## src/rtl/issue_buff_ooo.sv

```systemverilog
// Out-of-order issue buffer: an age-ordered collapsing queue of micro-ops.
// Each cycle it issues the oldest entry whose producer tags are all done.
// With IN_ORDER=1 only the head (slot 0) may issue.
module issue_buff_ooo #(
    parameter  int DATA_WIDTH = 47,
    parameter  int ELEMENTS   = 4,
    parameter  int TAG_COUNT  = 10,
    parameter  int IN_ORDER   = 0,
    localparam int CW         = $clog2(ELEMENTS + 1)
) (
    input  logic                  clk,
    input  logic                  rst,
    input  logic [DATA_WIDTH-1:0] din,
    input  logic [TAG_COUNT-1:0]  din_wait,
    input  logic                  din_valid,
    output logic                  din_ready,
    output logic [DATA_WIDTH-1:0] dout,
    output logic                  dout_valid,
    input  logic                  dout_ready,
    input  logic [TAG_COUNT-1:0]  done_flags,
    input  logic                  flush,
    output logic [CW-1:0]         count
);

    localparam int IW = (ELEMENTS > 1) ? $clog2(ELEMENTS) : 1;

    // Slot i is valid exactly when i < count, since valid slots are
    // always contiguous from slot 0.
    logic [DATA_WIDTH-1:0] data_q [ELEMENTS];
    logic [TAG_COUNT-1:0]  wait_q [ELEMENTS];

    logic [ELEMENTS-1:0] slot_ready;
    logic [IW-1:0]       sel;
    logic                sel_found;
    logic                iss;
    logic                enq;
    logic [CW-1:0]       wr_idx;

    // Per-slot readiness: valid and every waited tag currently done.
    always_comb begin
        for (int i = 0; i < ELEMENTS; i++) begin
            slot_ready[i] = (CW'(i) < count) && ((wait_q[i] & ~done_flags) == '0);
        end
    end

    // Pick the oldest ready slot, or only the head in in-order mode.
    always_comb begin
        // NOTE: every output of a combinational block gets a default first, so no path leaves it unassigned and no latch is inferred.
        sel       = '0;
        sel_found = 1'b0;
        if (IN_ORDER != 0) begin
            sel_found = slot_ready[0];
        end else begin
            for (int i = ELEMENTS - 1; i >= 0; i--) begin
                if (slot_ready[i]) begin
                    sel       = IW'(i);
                    sel_found = 1'b1;
                end
            end
        end
    end

    assign dout       = data_q[sel];
    assign dout_valid = sel_found & ~flush & ~rst;
    assign din_ready  = (count < CW'(ELEMENTS)) & ~flush & ~rst;
    assign iss        = dout_valid & dout_ready;
    assign enq        = din_valid & din_ready;
    // A same-cycle issue frees one slot, so the new entry lands one lower.
    assign wr_idx     = count - CW'(iss);

    // Payload/mask storage: collapse above the issued slot, then append.
    always_ff @(posedge clk) begin
        // NOTE: the storage arrays are not reset; validity lives entirely in count, and skipping the reset keeps the arrays mappable to plain registers/RAM.
        for (int i = 0; i < ELEMENTS - 1; i++) begin
            if (iss && IW'(i) >= sel) begin
                data_q[i] <= data_q[i + 1];
                wait_q[i] <= wait_q[i + 1];
            end
        end
        // The enqueue write comes last so it overrides any shift into the same slot.
        for (int i = 0; i < ELEMENTS; i++) begin
            if (enq && CW'(i) == wr_idx) begin
                data_q[i] <= din;
                wait_q[i] <= din_wait;
            end
        end
    end

    // Occupancy counter; reset and flush both empty the queue.
    always_ff @(posedge clk) begin
        // NOTE: sequential state uses non-blocking assignments so every register samples pre-edge values regardless of statement order.
        if (rst || flush) begin
            count <= '0;
        end else begin
            count <= count + CW'(enq) - CW'(iss);
        end
    end

endmodule

```

## config.mk

```make
export PLATFORM = ihp-sg13g2
export DESIGN_NAME = issue_buff_ooo
export DESIGN_NICKNAME = d
export VERILOG_FILES = /design/src/rtl/issue_buff_ooo.sv
export SDC_FILE = /design/constraint.sdc
export NUM_CORES = 1
export LEC_CHECK = 0
export ABC_AREA = 1
export BUFFER_PORTS_ARGS = -buffer_cell sg13g2_buf_2
export CORE_AREA = 24 24 273 301
export DETAILED_ROUTE_END_ITERATION = 16
export DIE_AREA = 0 0 297 325
export PLACE_DENSITY = 0.64
export SLEW_MARGIN = 0
export SYNTH_ARGS = -nofsm -noshare
export SYNTH_HDL_FRONTEND = slang
export SYNTH_SLANG_ARGS = --single-unit
```

## constraint.sdc

```tcl
create_clock -name clk -period 2.2 [get_ports clk]
set_clock_uncertainty 0.05 [all_clocks]
set_input_delay 0.11 -clock clk [delete_from_list [all_inputs] [get_ports clk]]
set_output_delay 0.11 -clock clk [all_outputs]
set_load 0.02 [all_outputs]
```

==> summary.md <==
The logs give 0 for the number of nets with antenna violations after routing and 0 for the initial antenna violation count. For this run, global-route usage on Metal2 was measured as 21.2%. In this run the cell area measured after placement is 0.0292 sq mm.

Measured against its own limit, the worst slew margin works out to 88.8%. The kind of launch point of the worst setup path is a flip-flop. Sequential cells were found to cover 42.0% of the synthesized design area. Tap insertion was completed with 0 tapcells.

The worst hold path class is input port to flip-flop. Dividing the detail-routed wire length by the instance count gives 26.3 microns. The tools report the starting density of the core as 39.8%. Setup repair after global routing could not meet its margin everywhere.

In this run the clock root is driven by a buf_8. The maximum ir drop on the vdd rail was 0.0429 V; the design area was 0.0314 sq mm. Sorting the synthesized cells by area gives the leading types as dfrbpq_1 42%, nand2_1 24%, nand3_1 8.0%.

The flow ran to the end, and the final reports show no timing, DRC or antenna violations. The die area is 0.0965 sq mm, and the peak fanout along the critical path is 7. Routability-driven placement finished with a final weighted congestion of 0.521. The number of max-fanout violations in the final report is 0. The smallest clock period supported by the final layout is computed as 2.07 ns. The number of global-route vias before repair was 14.4k; the CTS buffer count was 38. After detailed routing, the number of remaining DRC violations is 0. The worst endpoint required time was 2.04 ns; the number of distinct library cells after synthesis was 28. Synthesis produced 1,999 cells. The number of antenna repair diodes was 0. The largest total area in the synthesized netlist belongs to dfrbpq_1. The first routing iteration left 775 violations.

Entering global routing, the biggest net connects 9 pins. In this run the number of H-tree levels came out at 3. In this run, synthesis produced a sequential element count of 231. The cell area after technology mapping came out at 0.0270 sq mm.

Dividing the detail-routed via count by the number of cells gives 5.80. The post-route setup TNS is 0 ns. The count of warnings emitted by yosys was 1. TritonCTS built the clock tree. The iteration count of the initial detailed-routing pass is 5. The post-route worst setup slack came out at 0.127 ns.

From synthesis to final layout, the design area changed by 16.5%. The x dimension of the die works out to 297 microns. In this run the vertical extent of the chip is 325 microns.

Averaged over all synthesized cells, the footprint is 13.5 sq um. The clock reaches the later pin of the worst-skew pair after 0.30 ns. The run gives 231 as the total number of clock tree sinks. All-layer global routing usage: 8.77%.

The most heavily used metal layer in global routing is Metal2. The wire length of the first global-routing pass is 100,000 microns, and the number of setup violations in the final report is 0. The top cell type's share of synthesized area is 42.0%.

Dividing the final minimum period by the clock period gives 94.2%. In the global route stage, Metal3 resource usage came out at 14.1%. At the end of the flow, the number of nets in the layout was 2,586. The tool flagged a number of max-cap violations equal to 0. Summed over all layers, the global routing overflow is 0. The count of final max-slew check failures is 0. The largest buffer count on any clock path was 3; the total core area was 0.0677 sq mm. Wires add up to 66,200 microns. The placed wire-length estimate is 52,400 microns, and the arrival time reported for the critical path endpoint is 1.91 ns. At the pin with the least slew margin, the transition time is 0.281 ns. The critical path in this run is classified as flip-flop to primary output. For this design the ratio of total power to cell area is 360 mW/mm^2.

The CTS clock-pin slew for the worst setup and hold paths works out to 0.03 ns. The logs give 2390 nW for the static leakage power and 124 for the number of I/O pins. The worst hold-check slack is 0.0201 ns. STA classifies the critical path endpoint as a primary output. The top achievable clock speed was 0.482 GHz; the Metal4 usage was 0.469%. After floorplanning, the core was divided into 72 placement rows. The fraction of final layout cells sized beyond drive strength 1 came out at 11.9%. The worst setup slack before clock tree synthesis was -0.0840 ns; the number of buffers inserted by port buffering was 123. The number of vias after detailed routing was 14.6k; the hold violation total from the final report was 0.
## through the flow
step	power [mW]	instances	util (%)
finish	11.3	2516	46.4
global route	11.7	2516	46.4
CTS	11.3	2507	46.1
detailed placement	7.60	2448	43.2
global placement	7.57	2446	43.2
floorplan	7.15	2229	-
## cell families (layout without fill, tap and decap cells)
kind of cell,count (synthesis),in the layout,share of synthesized area [%]
simple gates,1297,1297,38.7
xor+xnor,1,1,0.0539
other cells,1,231,0.0269
compound gates,204,204,7.18
flops,231,231,42.0
buf+inv,264,551,12.0
mux,1,1,0.0673
## synth_stat cells
library cell	instances
nand2_1	881
o21ai_1	61
dfrbpq_1	231
or2_1	1
nand3_1	238
a22oi_1	47
tiehi	1
nand2_2	24
inv_4	1
buf_4	34
nand2b_1	1
nor2_2	12
nor2_1	16
a21oi_1	96
nor2b_2	1
inv_2	12
nand4_1	115
nor3_2	1
and2_1	2
buf_2	37
buf_16	11
xnor2_1	1
inv_1	72
mux2_1	1
buf_1	53
nor2b_1	4
buf_8	44
nor3_1	1
## cell type report
class,count,area (sq um)
Inverter,85,497
Fill cell,4283,36300
Tie cell,231,1680
Multi-Input combinational cell,1503,12400
Clock inverter,1,5.44
Timing Repair Buffer,424,3820
Clock buffer,41,1660
Sequential cell,231,11300
## metal layers
layer,share of wire (%),up-vias,wire length [microns]
Metal1,-,7541,-
Metal4,5.2,11,3470
Metal5,0.086,-,57
Metal2,51,6547,33500
Metal3,44,498,29200
## registers in the layout, summed over array words and instances, names as in the netlist
register,flops
wait_q,40
data_q,188
count,3
## path summary, 6_finish.rpt
| path | from | end | slack [ns] | depth (start not counted) |
|---|---|---|---|---|
| min reg2reg | data_q[0][31] | data_q[0][31] | 0.24 | 2 |
| max reg2reg | wait_q[3][9] | data_q[3][21] | 0.16 | 17 |
| min | din_wait[4] | wait_q[3][4] | 0.02 | 3 |
| max | wait_q[3][9] | dout[30] | 0.13 | 12 |
## timing repair
action / CTS / global route
setup endpoints to repair: 54 / 102
endpoints found under the hold margin: 15 / 0
hold buffers: 15 / 0
pin swaps: 2 / 8
setup buffers: 2 / 9
gates resized for setup: 16 / 37
## worst max-delay path: stages (launching register included)
cell      delay, ns
dfrbpq_1       0.21
nand2_1        0.08
nor2b_1        0.13
nand3_1        0.14
o21ai_1        0.16
nand2_2        0.16
inv_4          0.08
buf_8          0.10
buf_8          0.08
buf_1          0.10
a21oi_1        0.08
a22oi_1        0.15
buf_2          0.15
## report_power, final
group	internal (mW)	switching, mW
combinational	0.409	0.582
clock	2.41	1.32
sequential	6.32	0.255
total	9.14	2.16
## cells in the final DEF (no fill, tap or decap)
master           n
nand2_1        880
nand3_1        238
tiehi          231
dfrbpq_1       227
buf_1          212
buf_2          170
nand4_1        115
a21oi_1         96
inv_1           71
o21ai_1         61
a22oi_1         47
buf_16          32
nand2_2         25
buf_8           20
buf_4           16
dlygate4sd3_1   15
nor2_2          14
nor2_1          14
inv_2           13
dfrbpq_2         4
nor2b_1          3
inv_4            2
nor2b_2          2
and2_1           2
nor3_2           1
nand2b_1         1
xnor2_1          1
nor3_1           1
or2_1            1
mux2_1           1
Power figures use the tool's default switching activity.
